The PDK used here is IHP SG13G2 with a modified .lib file: the timing, capacitance and power values were changed, while the .lef, .gds and wire RC files are unchanged. All results below are for the modified .lib, and differ from what the original PDK gives.

===== config.mk =====
export PLATFORM = ihp-sg13g2
export DESIGN_NAME = local_endpoint_ack_gen
export DESIGN_NICKNAME = d
export VERILOG_FILES = /design/src/rtl/local_endpoint_ack_gen.sv
export SDC_FILE = /design/constraint.sdc
export NUM_CORES = 2
export LEC_CHECK = 0
export ABC_AREA = 1
export ABC_CLOCK_PERIOD_IN_PS = 17030
export BUFFER_PORTS_ARGS = -buffer_cell sg13g2_buf_2
export CAP_MARGIN = 40
export CORE_ASPECT_RATIO = 1.1
export CORE_MARGIN = 20
export CORE_UTILIZATION = 55
export DETAILED_ROUTE_END_ITERATION = 8
export LIB_FILES = /design/modified/sg13g2_stdcell_typ_1p20V_25C.lib
export PLACE_DENSITY = 0.79
export SLEW_MARGIN = 20
export SYNTH_ARGS = -nofsm -noshare
export SYNTH_HDL_FRONTEND = slang
export SYNTH_SLANG_ARGS = --single-unit

===== constraint.sdc =====
create_clock -name clk -period 17.03 [get_ports clk]
set_input_delay 0.8515 -clock clk [delete_from_list [all_inputs] [get_ports clk]]
set_output_delay 0.8515 -clock clk [all_outputs]
set_load 0.02 [all_outputs]

===== src/rtl/local_endpoint_ack_gen.sv =====
// Local-port terminator: buffers switch deliveries, hands data packets to the
// local sink, emits one ACK per data packet, reports received ACKs, counts drops.
module local_endpoint_ack_gen #(
    parameter int ROUTER_WIDTH = 2,
    parameter int AURORA_WIDTH = 256,
    parameter int BUF_DEPTH    = 4,
    parameter int CNT_WIDTH    = 16
) (
    input  logic                    clk,
    input  logic                    rst,
    input  logic [ROUTER_WIDTH-1:0] local_router,
    input  logic                    pkt_we,
    input  logic [AURORA_WIDTH-1:0] pkt_data,
    output logic                    sink_valid,
    output logic [AURORA_WIDTH-1:0] sink_data,
    input  logic                    sink_ready,
    input  logic                    ack_fifo_full,
    output logic                    we_ack_fifo,
    output logic [AURORA_WIDTH-1:0] ack_data_out,
    output logic                    ack_rx_valid,
    output logic [7:0]              ack_rx_seq,
    output logic [ROUTER_WIDTH-1:0] ack_rx_src,
    output logic                    buf_full,
    output logic [CNT_WIDTH-1:0]    drop_cnt,
    output logic [CNT_WIDTH-1:0]    misroute_cnt
);

    localparam int PTR_W = $clog2(BUF_DEPTH);
    localparam logic [PTR_W:0] DEPTH_C = (PTR_W+1)'(BUF_DEPTH);

    typedef enum logic [2:0] {
        IDLE,
        LOAD,
        CHECK,
        DELIVER,
        SEND_ACK
    } state_t;

    state_t                  state_q;
    logic [AURORA_WIDTH-1:0] mem [BUF_DEPTH];
    logic [PTR_W-1:0]        wr_ptr_q;
    logic [PTR_W-1:0]        rd_ptr_q;
    logic [PTR_W:0]          count_q;
    logic [PTR_W:0]          count_d;
    logic [AURORA_WIDTH-1:0] pkt_q;
    logic                    ack_rx_valid_q;
    logic [7:0]              ack_rx_seq_q;
    logic [ROUTER_WIDTH-1:0] ack_rx_src_q;
    logic [AURORA_WIDTH-1:0] ack_pkt;
    logic                    push;
    logic                    pop;
    logic                    misrouted;
    logic [1:0]              cnt_inc;

    // Acceptance is judged on the pre-pop count, so a write at full is lost
    // even when the FSM frees a slot in the same cycle.
    assign buf_full  = (count_q == DEPTH_C);
    assign push      = pkt_we && !buf_full;
    assign pop       = (state_q == LOAD);
    assign misrouted = (state_q == CHECK) && (pkt_q[3:2] != 2'(local_router));

    always_comb begin
        count_d = count_q;
        if (push && !pop) begin
            count_d = count_q + 1'b1;
        end else if (!push && pop) begin
            count_d = count_q - 1'b1;
        end
    end

    always_ff @(posedge clk or posedge rst) begin
        if (rst) begin
            wr_ptr_q <= '0;
            rd_ptr_q <= '0;
            count_q  <= '0;
        end else begin
            if (push) begin
                wr_ptr_q <= wr_ptr_q + 1'b1;
            end
            if (pop) begin
                rd_ptr_q <= rd_ptr_q + 1'b1;
            end
            count_q <= count_d;
        end
    end

    always_ff @(posedge clk) begin
        if (push) begin
            mem[wr_ptr_q] <= pkt_data;
        end
    end

    always_ff @(posedge clk or posedge rst) begin
        if (rst) begin
            state_q        <= IDLE;
            pkt_q          <= '0;
            ack_rx_valid_q <= 1'b0;
            ack_rx_seq_q   <= '0;
            ack_rx_src_q   <= '0;
        end else begin
            ack_rx_valid_q <= 1'b0;
            case (state_q)
                IDLE: begin
                    if (count_q != '0) begin
                        state_q <= LOAD;
                    end
                end
                LOAD: begin
                    pkt_q   <= mem[rd_ptr_q];
                    state_q <= CHECK;
                end
                CHECK: begin
                    if (pkt_q[3:2] != 2'(local_router)) begin
                        state_q <= IDLE;
                    end else if (pkt_q[4]) begin
                        ack_rx_valid_q <= 1'b1;
                        ack_rx_seq_q   <= pkt_q[15:8];
                        ack_rx_src_q   <= ROUTER_WIDTH'(pkt_q[1:0]);
                        state_q        <= IDLE;
                    end else begin
                        state_q <= DELIVER;
                    end
                end
                DELIVER: begin
                    if (sink_ready) begin
                        state_q <= SEND_ACK;
                    end
                end
                SEND_ACK: begin
                    if (!ack_fifo_full) begin
                        state_q <= IDLE;
                    end
                end
                default: state_q <= IDLE;
            endcase
        end
    end

    always_comb begin
        ack_pkt        = '0;
        ack_pkt[1:0]   = 2'(local_router);
        ack_pkt[3:2]   = pkt_q[1:0];
        ack_pkt[4]     = 1'b1;
        ack_pkt[15:8]  = pkt_q[15:8];
    end

    assign sink_valid   = (state_q == DELIVER);
    assign sink_data    = sink_valid ? pkt_q : '0;
    assign we_ack_fifo  = (state_q == SEND_ACK) && !ack_fifo_full;
    assign ack_data_out = (state_q == SEND_ACK) ? ack_pkt : '0;
    assign ack_rx_valid = ack_rx_valid_q;
    assign ack_rx_seq   = ack_rx_seq_q;
    assign ack_rx_src   = ack_rx_src_q;

    // Index 0 tracks overflow drops, index 1 tracks misroutes; both saturate.
    assign cnt_inc[0] = pkt_we && buf_full;
    assign cnt_inc[1] = misrouted;

    genvar gi;
    for (gi = 0; gi < 2; gi++) begin : g_cnt
        logic [CNT_WIDTH-1:0] cnt_q;
        always_ff @(posedge clk or posedge rst) begin
            if (rst) begin
                cnt_q <= '0;
            end else if (cnt_inc[gi] && (cnt_q != '1)) begin
                cnt_q <= cnt_q + 1'b1;
            end
        end
    end

    assign drop_cnt     = g_cnt[0].cnt_q;
    assign misroute_cnt = g_cnt[1].cnt_q;

endmodule

===== ihp-sg13g2_excerpts/config.mk =====
# From ihp-sg13g2/config.mk (excerpt)
# The design's config.mk overrides what is set with ?=.
export DONT_USE_CELLS += \
sg13g2_lgcp_1 \
sg13g2_sighold \
sg13g2_slgcp_1 \
sg13g2_dfrbp_2
export IO_PLACER_V ?= Metal2
export IO_PLACER_H ?= Metal3
export CORE_MARGIN ?= 17.5
export PLACE_DENSITY ?= 0.65
export MIN_ROUTING_LAYER    ?= Metal2
export MAX_ROUTING_LAYER    ?= Metal5

===== ihp-sg13g2_excerpts/tech.lef =====
# From ihp-sg13g2/lef/sg13g2_tech.lef (excerpt)
LAYER Metal2
  TYPE ROUTING ;
  DIRECTION VERTICAL ;
  PITCH 0.48 ;
  WIDTH 0.20 ;
END Metal2
LAYER Metal3
  TYPE ROUTING ;
  DIRECTION HORIZONTAL ;
  PITCH 0.42 ;
  WIDTH 0.20 ;
END Metal3
LAYER Metal4
  TYPE ROUTING ;
  DIRECTION VERTICAL ;
  PITCH 0.48 ;
  WIDTH 0.20 ;
END Metal4
LAYER Metal5
  TYPE ROUTING ;
  DIRECTION HORIZONTAL ;
  PITCH 0.42 ;
  WIDTH 0.20 ;
END Metal5
# From ihp-sg13g2/lef/sg13g2_stdcell.lef (excerpt)
SITE CoreSite
  CLASS CORE ;
  SIZE 0.48 BY 3.78 ;
END CoreSite

===== ihp-sg13g2_excerpts/setRC.tcl =====
# From ihp-sg13g2/setRC.tcl (excerpt)
# kohm/um and pF/um, for estimates until the routed wires are extracted.
set_layer_rc -layer Metal2 -resistance 2.53519E-03 -capacitance 1.69121E-04
set_layer_rc -layer Metal3 -resistance 1.54329E-03 -capacitance 1.82832E-04
set_layer_rc -layer Metal4 -resistance 6.31424E-04 -capacitance 1.66454E-04
set_layer_rc -layer Metal5 -resistance 6.84051E-04 -capacitance 8.57431E-05
set_wire_rc -signal -resistance 2.07259E-03 -capacitance 1.73072E-04
set_wire_rc -clock -resistance 2.48603E-03 -capacitance 1.44812E-04

===== ihp-sg13g2_excerpts/modified/cells.lib =====
/* modified .lib: these are not the original PDK's values */
/* An excerpt, not the whole library; the values are the modified ones that the flow read. Cells:
   for some kinds of gate, the type with the most total area after synthesis. It also covers part of
   the worst setup path after synthesis. Some of that path's arcs have their delay table, with only
   the index points near the path's slews and loads. Further tables are examples, with their first
   few index points only. Other cells, attributes and tables are omitted. */
/* /design/modified/sg13g2_stdcell_typ_1p20V_25C.lib (modified) */
library (sg13g2_stdcell_typ_1p20V_25C) {
  delay_model : table_lookup;
  capacitive_load_unit (1,pf);
  leakage_power_unit : "1pW";
  time_unit : "1ns";
  voltage_unit : "1V";
  input_threshold_pct_fall : 50;
  input_threshold_pct_rise : 50;
  nom_voltage : 1.2;
  output_threshold_pct_fall : 50;
  output_threshold_pct_rise : 50;
  slew_lower_threshold_pct_fall : 20;
  slew_lower_threshold_pct_rise : 20;
  slew_upper_threshold_pct_fall : 80;
  slew_upper_threshold_pct_rise : 80;
  power_lut_template (POWER_7x7ds1) {
    variable_1 : input_transition_time;
    variable_2 : total_output_net_capacitance;
  }
  lu_table_template (TIMING_DELAY_7x7ds1) {
    variable_1 : input_net_transition;
    variable_2 : total_output_net_capacitance;
  }
  power_lut_template (passive_POWER_7x1ds1) {
    variable_1 : input_transition_time;
  }
  cell (sg13g2_a22oi_1) {
    area : 10.8486;
    cell_leakage_power : 138.865;
    pin (Y) {
      direction : "output";
      function : "!((A1*A2)+(B1*B2))";
      max_capacitance : 0.3;
      timing () {
        related_pin : "A1";
        timing_sense : negative_unate;
        timing_type : combinational;
        cell_rise (TIMING_DELAY_7x7ds1) {
          index_1 ("0.0186, 0.0966");
          index_2 ("0.001, 0.0234, 0.039");
          values ( \
            "0.0632681, 0.217093, 0.322617", \
            "0.0959728, 0.256062, 0.362021" \
          );
        }
      }
    }
    pin (A1) {
      direction : "input";
      capacitance : 0.00328983;
      rise_capacitance : 0.0032654;
      fall_capacitance : 0.00331425;
    }
    pin (A2) {
      direction : "input";
      capacitance : 0.00328143;
      rise_capacitance : 0.00333588;
      fall_capacitance : 0.00322699;
    }
    pin (B1) {
      direction : "input";
      capacitance : 0.00322014;
      rise_capacitance : 0.00336555;
      fall_capacitance : 0.00307474;
    }
    pin (B2) {
      direction : "input";
      capacitance : 0.00319631;
      rise_capacitance : 0.00326352;
      fall_capacitance : 0.00312912;
    }
  }
  cell (sg13g2_and3_1) {
    area : 12.7008;
    cell_leakage_power : 277.191;
    pin (X) {
      direction : "output";
      function : "(A*B*C)";
      max_capacitance : 0.3;
      timing () {
        related_pin : "A";
        timing_sense : positive_unate;
        timing_type : combinational;
        cell_rise (TIMING_DELAY_7x7ds1) {
          index_1 ("0.0186, 0.0966");
          index_2 ("0.001, 0.0234, 0.039");
          values ( \
            "0.142043, 0.261503, 0.330964", \
            "0.192286, 0.312552, 0.382469" \
          );
        }
      }
    }
    pin (A) {
      direction : "input";
      capacitance : 0.00301751;
      rise_capacitance : 0.00300903;
      fall_capacitance : 0.00302597;
    }
    pin (B) {
      direction : "input";
      capacitance : 0.00299215;
      rise_capacitance : 0.00304227;
      fall_capacitance : 0.00294203;
    }
    pin (C) {
      direction : "input";
      capacitance : 0.00300175;
      rise_capacitance : 0.00306617;
      fall_capacitance : 0.00293734;
    }
  }
  cell (sg13g2_buf_1) {
    area : 7.2576;
    cell_leakage_power : 132.38;
    pin (X) {
      direction : "output";
      function : "A";
      max_capacitance : 0.3;
      timing () {
        related_pin : "A";
        timing_sense : positive_unate;
        timing_type : combinational;
        cell_rise (TIMING_DELAY_7x7ds1) {
          index_1 ("0.0186, 0.0966, 0.174");
          index_2 ("0.001, 0.0234, 0.039, 0.0648");
          values ( \
            "0.0462218, 0.107243, 0.147769, 0.214662", \
            "0.0771661, 0.138782, 0.179374, 0.246162", \
            "0.0965228, 0.158824, 0.199339, 0.266239" \
          );
        }
      }
    }
    pin (A) {
      direction : "input";
      capacitance : 0.00332718;
      rise_capacitance : 0.00337031;
      fall_capacitance : 0.00328405;
    }
  }
  cell (sg13g2_dfrbpq_1) {
    area : 48.9888;
    cell_leakage_power : 888.298;
    pin (Q) {
      direction : "output";
      function : "IQ";
      max_capacitance : 0.3;
      timing () {
        related_pin : "CLK";
        timing_sense : non_unate;
        timing_type : rising_edge;
        cell_fall (TIMING_DELAY_7x7ds1) {
          index_1 ("0.0186, 0.0966, 0.174");
          index_2 ("0.001, 0.0234, 0.039");
          values ( \
            "0.212913, 0.288583, 0.336349", \
            "0.264814, 0.340657, 0.388612", \
            "0.299704, 0.375508, 0.42341" \
          );
        }
      }
    }
    pin (CLK) {
      direction : "input";
      capacitance : 0.00288047;
      rise_capacitance : 0.00308812;
      fall_capacitance : 0.0026382;
      internal_power () {
        rise_power (passive_POWER_7x1ds1) {
          index_1 ("0.0186, 0.0966");
          values ( \
            "0.0153551, 0.0148181" \
          );
        }
      }
    }
    pin (D) {
      direction : "input";
      capacitance : 0.0014764;
      rise_capacitance : 0.00146591;
      fall_capacitance : 0.00148691;
    }
    pin (RESET_B) {
      direction : "input";
      capacitance : 0.00529013;
      rise_capacitance : 0.00530045;
      fall_capacitance : 0.00528152;
    }
    ff (IQ,IQN) {
      clear : "RESET_B'";
      clocked_on : "CLK";
      next_state : "D";
    }
  }
  cell (sg13g2_inv_1) {
    area : 5.4432;
    cell_leakage_power : 69.3035;
    pin (Y) {
      direction : "output";
      function : "!(A)";
      max_capacitance : 0.3;
      timing () {
        related_pin : "A";
        timing_sense : negative_unate;
        timing_type : combinational;
        cell_rise (TIMING_DELAY_7x7ds1) {
          index_1 ("0.0186, 0.0966");
          index_2 ("0.001, 0.0234, 0.039");
          values ( \
            "0.0246776, 0.101876, 0.153764", \
            "0.0478001, 0.152855, 0.20681" \
          );
        }
      }
    }
    pin (A) {
      direction : "input";
      capacitance : 0.00372769;
      rise_capacitance : 0.00379496;
      fall_capacitance : 0.00366042;
    }
  }
  cell (sg13g2_mux2_1) {
    area : 18.144;
    cell_leakage_power : 458.191;
    pin (X) {
      direction : "output";
      function : "(!S*A0)+(S*A1)";
      max_capacitance : 0.3;
      timing () {
        related_pin : "A0";
        timing_sense : positive_unate;
        timing_type : combinational;
        cell_rise (TIMING_DELAY_7x7ds1) {
          index_1 ("0.0186, 0.0966");
          index_2 ("0.001, 0.0234");
          values ( \
            "0.120532, 0.228273", \
            "0.174713, 0.282962" \
          );
        }
      }
    }
    pin (A0) {
      direction : "input";
      capacitance : 0.00322544;
      rise_capacitance : 0.00327469;
      fall_capacitance : 0.00317617;
    }
    pin (A1) {
      direction : "input";
      capacitance : 0.00334615;
      rise_capacitance : 0.0033952;
      fall_capacitance : 0.00329709;
    }
    pin (S) {
      direction : "input";
      capacitance : 0.00585836;
      rise_capacitance : 0.00591204;
      fall_capacitance : 0.00580467;
    }
  }
  cell (sg13g2_nand2_1) {
    area : 7.2576;
    cell_leakage_power : 104.807;
    pin (Y) {
      direction : "output";
      function : "!(A*B)";
      max_capacitance : 0.3;
      timing () {
        related_pin : "A";
        timing_sense : negative_unate;
        timing_type : combinational;
        cell_fall (TIMING_DELAY_7x7ds1) {
          index_1 ("0.0186, 0.0966, 0.174");
          index_2 ("0.001, 0.0234");
          values ( \
            "0.0325612, 0.134073", \
            "0.0571657, 0.178847", \
            "0.0710345, 0.217294" \
          );
        }
      }
      internal_power () {
        related_pin : "B";
        rise_power (POWER_7x7ds1) {
          index_1 ("0.0186, 0.0966, 0.174");
          index_2 ("0.001, 0.0234, 0.039");
          values ( \
            "0.00220587, 0.00237271, 0.0023448", \
            "0.00203336, 0.00221878, 0.00222465", \
            "0.00216492, 0.00214904, 0.002191" \
          );
        }
      }
    }
    pin (A) {
      direction : "input";
      capacitance : 0.00412688;
      rise_capacitance : 0.00418653;
      fall_capacitance : 0.00406723;
    }
    pin (B) {
      direction : "input";
      capacitance : 0.00425871;
      rise_capacitance : 0.00442732;
      fall_capacitance : 0.00409009;
    }
  }
  cell (sg13g2_nor2_1) {
    area : 7.2576;
    cell_leakage_power : 127.702;
    pin (Y) {
      direction : "output";
      function : "!(A+B)";
      max_capacitance : 0.3;
      timing () {
        related_pin : "A";
        timing_sense : negative_unate;
        timing_type : combinational;
        cell_rise (TIMING_DELAY_7x7ds1) {
          index_1 ("0.0186, 0.0966, 0.174");
          index_2 ("0.001, 0.0234, 0.039");
          values ( \
            "0.0679556, 0.280126, 0.425568", \
            "0.106289, 0.330545, 0.476476", \
            "0.127118, 0.374538, 0.52233" \
          );
        }
      }
    }
    pin (A) {
      direction : "input";
      capacitance : 0.00450021;
      rise_capacitance : 0.00445803;
      fall_capacitance : 0.00454239;
    }
    pin (B) {
      direction : "input";
      capacitance : 0.00432021;
      rise_capacitance : 0.0044293;
      fall_capacitance : 0.0042111;
    }
  }
  cell (sg13g2_o21ai_1) {
    area : 9.072;
    cell_leakage_power : 178.562;
    pin (Y) {
      direction : "output";
      function : "!((A1+A2)*B1)";
      max_capacitance : 0.3;
      timing () {
        related_pin : "A1";
        timing_sense : negative_unate;
        timing_type : combinational;
        cell_rise (TIMING_DELAY_7x7ds1) {
          index_1 ("0.0186, 0.0966");
          index_2 ("0.001, 0.0234, 0.039");
          values ( \
            "0.0594889, 0.199028, 0.294576", \
            "0.08486, 0.227868, 0.323668" \
          );
        }
      }
      internal_power () {
        related_pin : "B1";
        rise_power (POWER_7x7ds1) {
          index_1 ("0.0186, 0.0966");
          index_2 ("0.001, 0.0234, 0.039");
          values ( \
            "0.00239933, 0.00312693, 0.00311613", \
            "0.00218205, 0.00279254, 0.00284775" \
          );
        }
      }
    }
    pin (A1) {
      direction : "input";
      capacitance : 0.00492246;
      rise_capacitance : 0.0050577;
      fall_capacitance : 0.00478722;
    }
    pin (A2) {
      direction : "input";
      capacitance : 0.00487728;
      rise_capacitance : 0.00515021;
      fall_capacitance : 0.00460434;
    }
    pin (B1) {
      direction : "input";
      capacitance : 0.00468606;
      rise_capacitance : 0.00481745;
      fall_capacitance : 0.00455467;
    }
  }
  cell (sg13g2_tiehi) {
    area : 7.2576;
    cell_leakage_power : 91.7444;
    pin (L_HI) {
      direction : "output";
      function : "1";
    }
  }
  cell (sg13g2_xnor2_1) {
    area : 14.5152;
    cell_leakage_power : 315.523;
    pin (Y) {
      direction : "output";
      function : "!(A^B)";
      max_capacitance : 0.3;
      timing () {
        related_pin : "A";
        timing_sense : non_unate;
        timing_type : combinational;
        cell_rise (TIMING_DELAY_7x7ds1) {
          index_1 ("0.0186, 0.0966, 0.174");
          index_2 ("0.001, 0.0234");
          values ( \
            "0.0478686, 0.164045", \
            "0.0721053, 0.192353", \
            "0.0871615, 0.216803" \
          );
        }
      }
    }
    pin (A) {
      direction : "input";
      capacitance : 0.00612775;
      rise_capacitance : 0.00616393;
      fall_capacitance : 0.00609157;
    }
    pin (B) {
      direction : "input";
      capacitance : 0.00554626;
      rise_capacitance : 0.00556947;
      fall_capacitance : 0.00552304;
    }
  }
}

(results with the modified .lib)
======== The excerpt's cells in the synthesized netlist ========
cells by type
  cell              number  total area (µm²)
  dfrbpq_1          1333    65302.1
  nand2_1           1348    9783.2
  o21ai_1           1042    9453.0
  mux2_1            256     4644.9
  inv_1             827     4501.5
  buf_1             493     3578.0
  a22oi_1           256     2777.2
  xnor2_1           36      522.5
  nor2_1            7       50.8
  and3_1            1       12.7
  tiehi             1       7.3
  other types (13)  1320    12047.6
  all cells         6920    112680.9

======== Slew, load and delay along the worst setup path after synthesis ========
No wires, ideal clock.
start of the path
  kind .................................... register to output
  launch clock arrival .................... 0.0000 ns
arcs
  cell      timing arc  edge in and out  input transition (ns)  output load (pF)  arc delay (ns)  arrival at the output (ns)
  dfrbpq_1  CLK -> Q    rise -> fall     0.0000                 0.0078            0.2233          0.2233
  inv_1     A -> Y      fall -> rise     0.0467                 0.0131            0.0800          0.3034
  nand2_1   A -> Y      rise -> fall     0.0777                 0.0037            0.0651          0.3684
  inv_1     A -> Y      fall -> rise     0.0477                 0.0084            0.0622          0.4306
  nand2_1   A -> Y      rise -> fall     0.0564                 0.0084            0.0815          0.5121
  inv_1     A -> Y      fall -> rise     0.0706                 0.0034            0.0502          0.5623
  buf_1     A -> X      rise -> rise     0.0392                 0.0214            0.1100          0.6723
  buf_1     A -> X      rise -> rise     0.0890                 0.0394            0.1774          0.8496
  buf_1     A -> X      rise -> rise     0.1566                 0.0419            0.2023          1.0519
  nand2_1   A -> Y      rise -> fall     0.1662                 0.0037            0.0867          1.1386
  inv_1     A -> Y      fall -> rise     0.0640                 0.0200            0.1174          1.2560
at the end point
  data arrival time ....................... 1.2560 ns
  required time ........................... 16.1785 ns
  setup slack ............................. 14.9225 ns

(results with the modified .lib)
==> flow_metrics.tcl <==
set metrics [dict create \
    finalInstanceArea_um2 137000 \
    synth.distinct_cells 24 \
    slew_violations 0 \
    cts_buffer_depth 4 \
    antenna_found_initial 0 \
    yosys-mux-area-fraction_pct 4.12 \
    final_layout_size_suffix_gt1_share_pct 9.14 \
    vias 50820 \
    routed_wl_um 240000 \
    grt_usage_pct 12.3 \
    via_per_inst 5.66 \
    taps 0 \
    num_antenna_cells 0 \
    setup_violations 0 \
    ctsResizeCount 0 \
    clkSinkCount 1333 \
    clock_tree.root_cell "buf_16" \
    clkTransAtPathRegs_ps 20 \
    fin_nets 9241 \
    cap_viol_max_count 0 \
    p_clk_share_pct 16.9 \
    p_sw_mw 4.00 \
    p_comb_share_pct 24.0 \
    dieWidth_um 472 \
    drc 0 \
    cp-start-kind "flop" \
    start_util_pct 55.8 \
    postCtsHoldBufs 0 \
    min_period_ps 3810 \
    hold_slack_ps 384 \
    antenna_left 0 \
    p_int_mw 11.8 \
    violations "fanout limit" \
    synth_area_um2 113000 \
    synth_comb_area_leader "simple AND/OR/NAND/NOR gates" \
    area.growth.synth_to_final_pct 21.4 \
    crit_required_ps 17290 \
    stdcell_count 8984 \
    grt_max_degree 17 \
    fin_crit_sh_pct 22.4 \
    dp_hpwl_um 187000 \
    slew_headroom_pct 75.2 \
    dieHeight_um 515 \
    crit_path_end_kind "flop" \
    synth_xor_area_share_pct 0.464 \
    crit_arrival_ps 4070 \
    path_common_cell "buf_1" \
    synth_compound_area_share_pct 12.9 \
    wl_metal3_um 98000 \
    leakage_nw 7700 \
    core_area_um2 202000 \
    drt_first_pass_iters 5 \
    slowest_delay_ps 300 \
    seq_power_share_pct 59.1 \
    drv_fanout 1 \
    critPathMaxFanout 8 \
    skew_ps 20.6 \
    setup_tns_ps 0 \
    route.metal4.wl_um 9470 \
    syn_area_per_cell_um2 16.3 \
    crit_type "flop to flop" \
    hold_viol_final 0 \
    cts_setup_buffers 0 \
    timing.fmax_mhz 263 \
    crit_chain "nor2_1 > nand2_1 > nand2_1 > inv_1 > nand3_1 > buf_1 > buf_1 > buf_1 > buf_1 > buf_1 > buf_1 > buf_1 > buf_1 > buf_1 > buf_1 > nand2_1 > o21ai_1" \
    vdd_drop_max_mv 3.45 \
    gp_congestion 0.570 \
    worst_pin_slew_ps 622 \
    rsz0062_at_grt "false" \
    outcome "complete, but fails checks" \
    dp.cells 8760 \
    gr-total-overflow 0 \
    routedLengthmetal2_um 132000 \
    ios 821 \
    grt_pass1_wl_um 362000 \
    hp-class "flop to flop" \
    htreeDepth 5 \
    synth_seq_cells 1333 \
    insertion_delay_ps 450 \
    dpl_cell_area_um2 127000 \
    synth-simple-area-share_pct 15.5 \
    rows 124 \
    syn_inst 6920 \
    fp.dieArea_um2 243000 \
    cts_inserted_buffers 216 \
    powerDensity_nw_per_um2 116 \
    cp_slowest_cell "dfrbpq_1" \
    final_core_util_pct 67.7 \
    drt-initial-drc-count 3059 \
    io_buffers 577 \
    seq_area_frac_synth_pct 58.0 \
    synth_flop_cell "dfrbpq_1" \
    power_switching_share_pct 25.3 \
    wl_per_cell_um 26.7 \
    yosys_warnings 1 \
    grt_pass1_vias 50803 \
    cts_tree "done" \
]
-- cell usage in the layout, fill, tap and decap left out, drive strengths merged --
master  count
o21ai    1042
buf      1512
nand2    1359
xnor2      36
nand3     286
a21oi     256
nor2        7
nand2b    521
inv       837
nor2b       1
dfrbpq   1333
and3        1
a22oi     256
tiehi    1024
nand4      13
mux2      256
tielo     243
nand3b      1
-- logic make-up after synthesis --
group / Yosys count
simple gates: 2189
xor+xnor: 36
mux: 256
buf+inv: 1550
flops: 1333
compound gates: 1554
other cells: 2
-- cell usage after synthesis, types with 2 or more instances --
| cell type | n | share of area, % |
|---|---|---|
| o21ai_1 | 1042 | 8.4 |
| buf_4 | 2 | 0.026 |
| inv_2 | 8 | 0.052 |
| xnor2_1 | 36 | 0.46 |
| buf_8 | 2 | 0.042 |
| buf_1 | 493 | 3.2 |
| a21oi_1 | 256 | 2.1 |
| mux2_1 | 256 | 4.1 |
| a22oi_1 | 256 | 2.5 |
| nand3_1 | 286 | 2.3 |
| nand2_1 | 1348 | 8.7 |
| nor2_1 | 7 | 0.045 |
| nand2_2 | 11 | 0.11 |
| buf_2 | 217 | 1.7 |
| inv_1 | 827 | 4.0 |
| nand2b_1 | 521 | 4.2 |
| nand4_1 | 13 | 0.13 |
| dfrbpq_1 | 1333 | 58 |
-- area by class of cell --
class | instances | area, um^2
clock inverters | 1 | 7.26
multi-input cells | 4035 | 37200
fillers | 9350 | 65300
flip-flops and latches | 1333 | 65300
tie cells | 1267 | 9200
clock buffers | 223 | 10100
inverters | 836 | 4570
repair buffers | 1289 | 10400
-- flip-flops by register name (all words and copies together) (netlist names) --
name          count
wr_ptr_q          2
ack_rx_valid      1
mem            1024
ack_rx_seq        8
pkt_q           256
drop_cnt         16
state_q           3
misroute_cnt     16
count_q           3
rd_ptr_q          2
ack_rx_src        2
-- worst max-delay path, delay by kind of cell (launching register included) --
family | cells | cell delay (ps)
buf+inv | 11 | 2260
flops | 1 | 300
compound gates | 1 | 60
simple gates | 5 | 980
-- power by group through the flow --
stage / clock [mW] / sequential [mW] / combinational [mW]
floorplan: 0 / 9.20 / 2.89
global placement: 0 / 9.35 / 3.60
detailed placement: 0 / 9.39 / 3.73
CTS: 2.68 / 9.36 / 3.78
global route: 2.79 / 9.46 / 4.18
finish: 2.68 / 9.35 / 3.80
-- path summary, 6_finish.rpt --
kind / start / endpoint / slack, ps / cells past startpoint
max in group asynchronous: rst / pkt_q[154] / 14420 / 8
worst min register to register: mem[1][47] / mem[1][47] / 380 / 2
worst min-delay path: mem[1][47] / mem[1][47] / 380 / 2
worst max register to register: count_q[0] / mem[1][146] / 13220 / 17
worst max-delay path: count_q[0] / mem[1][146] / 13220 / 17
min in group asynchronous: rst / pkt_q[44] / 940 / 2
-- per-layer routing --
metal	up-vias	share of wire, %	GRT usage [%]
Metal2	23428	55	31.8
Metal3	1375	41	18.3
Metal5	-	0.014	0
Metal1	26015	-	-
Metal4	2	3.9	0.321
-- per-stage QoR --
stage | setup slack [ps] | power, mW
6_report | 13220 | 15.8
5_1_grt | 12920 | 16.4
4_1_cts | 13140 | 15.8
3_5_place_dp | 13140 | 13.1
3_3_place_gp | 13200 | 12.9
2_1_floorplan | 9000 | 12.1
No activity file was read; power rests on OpenSTA's default activity.
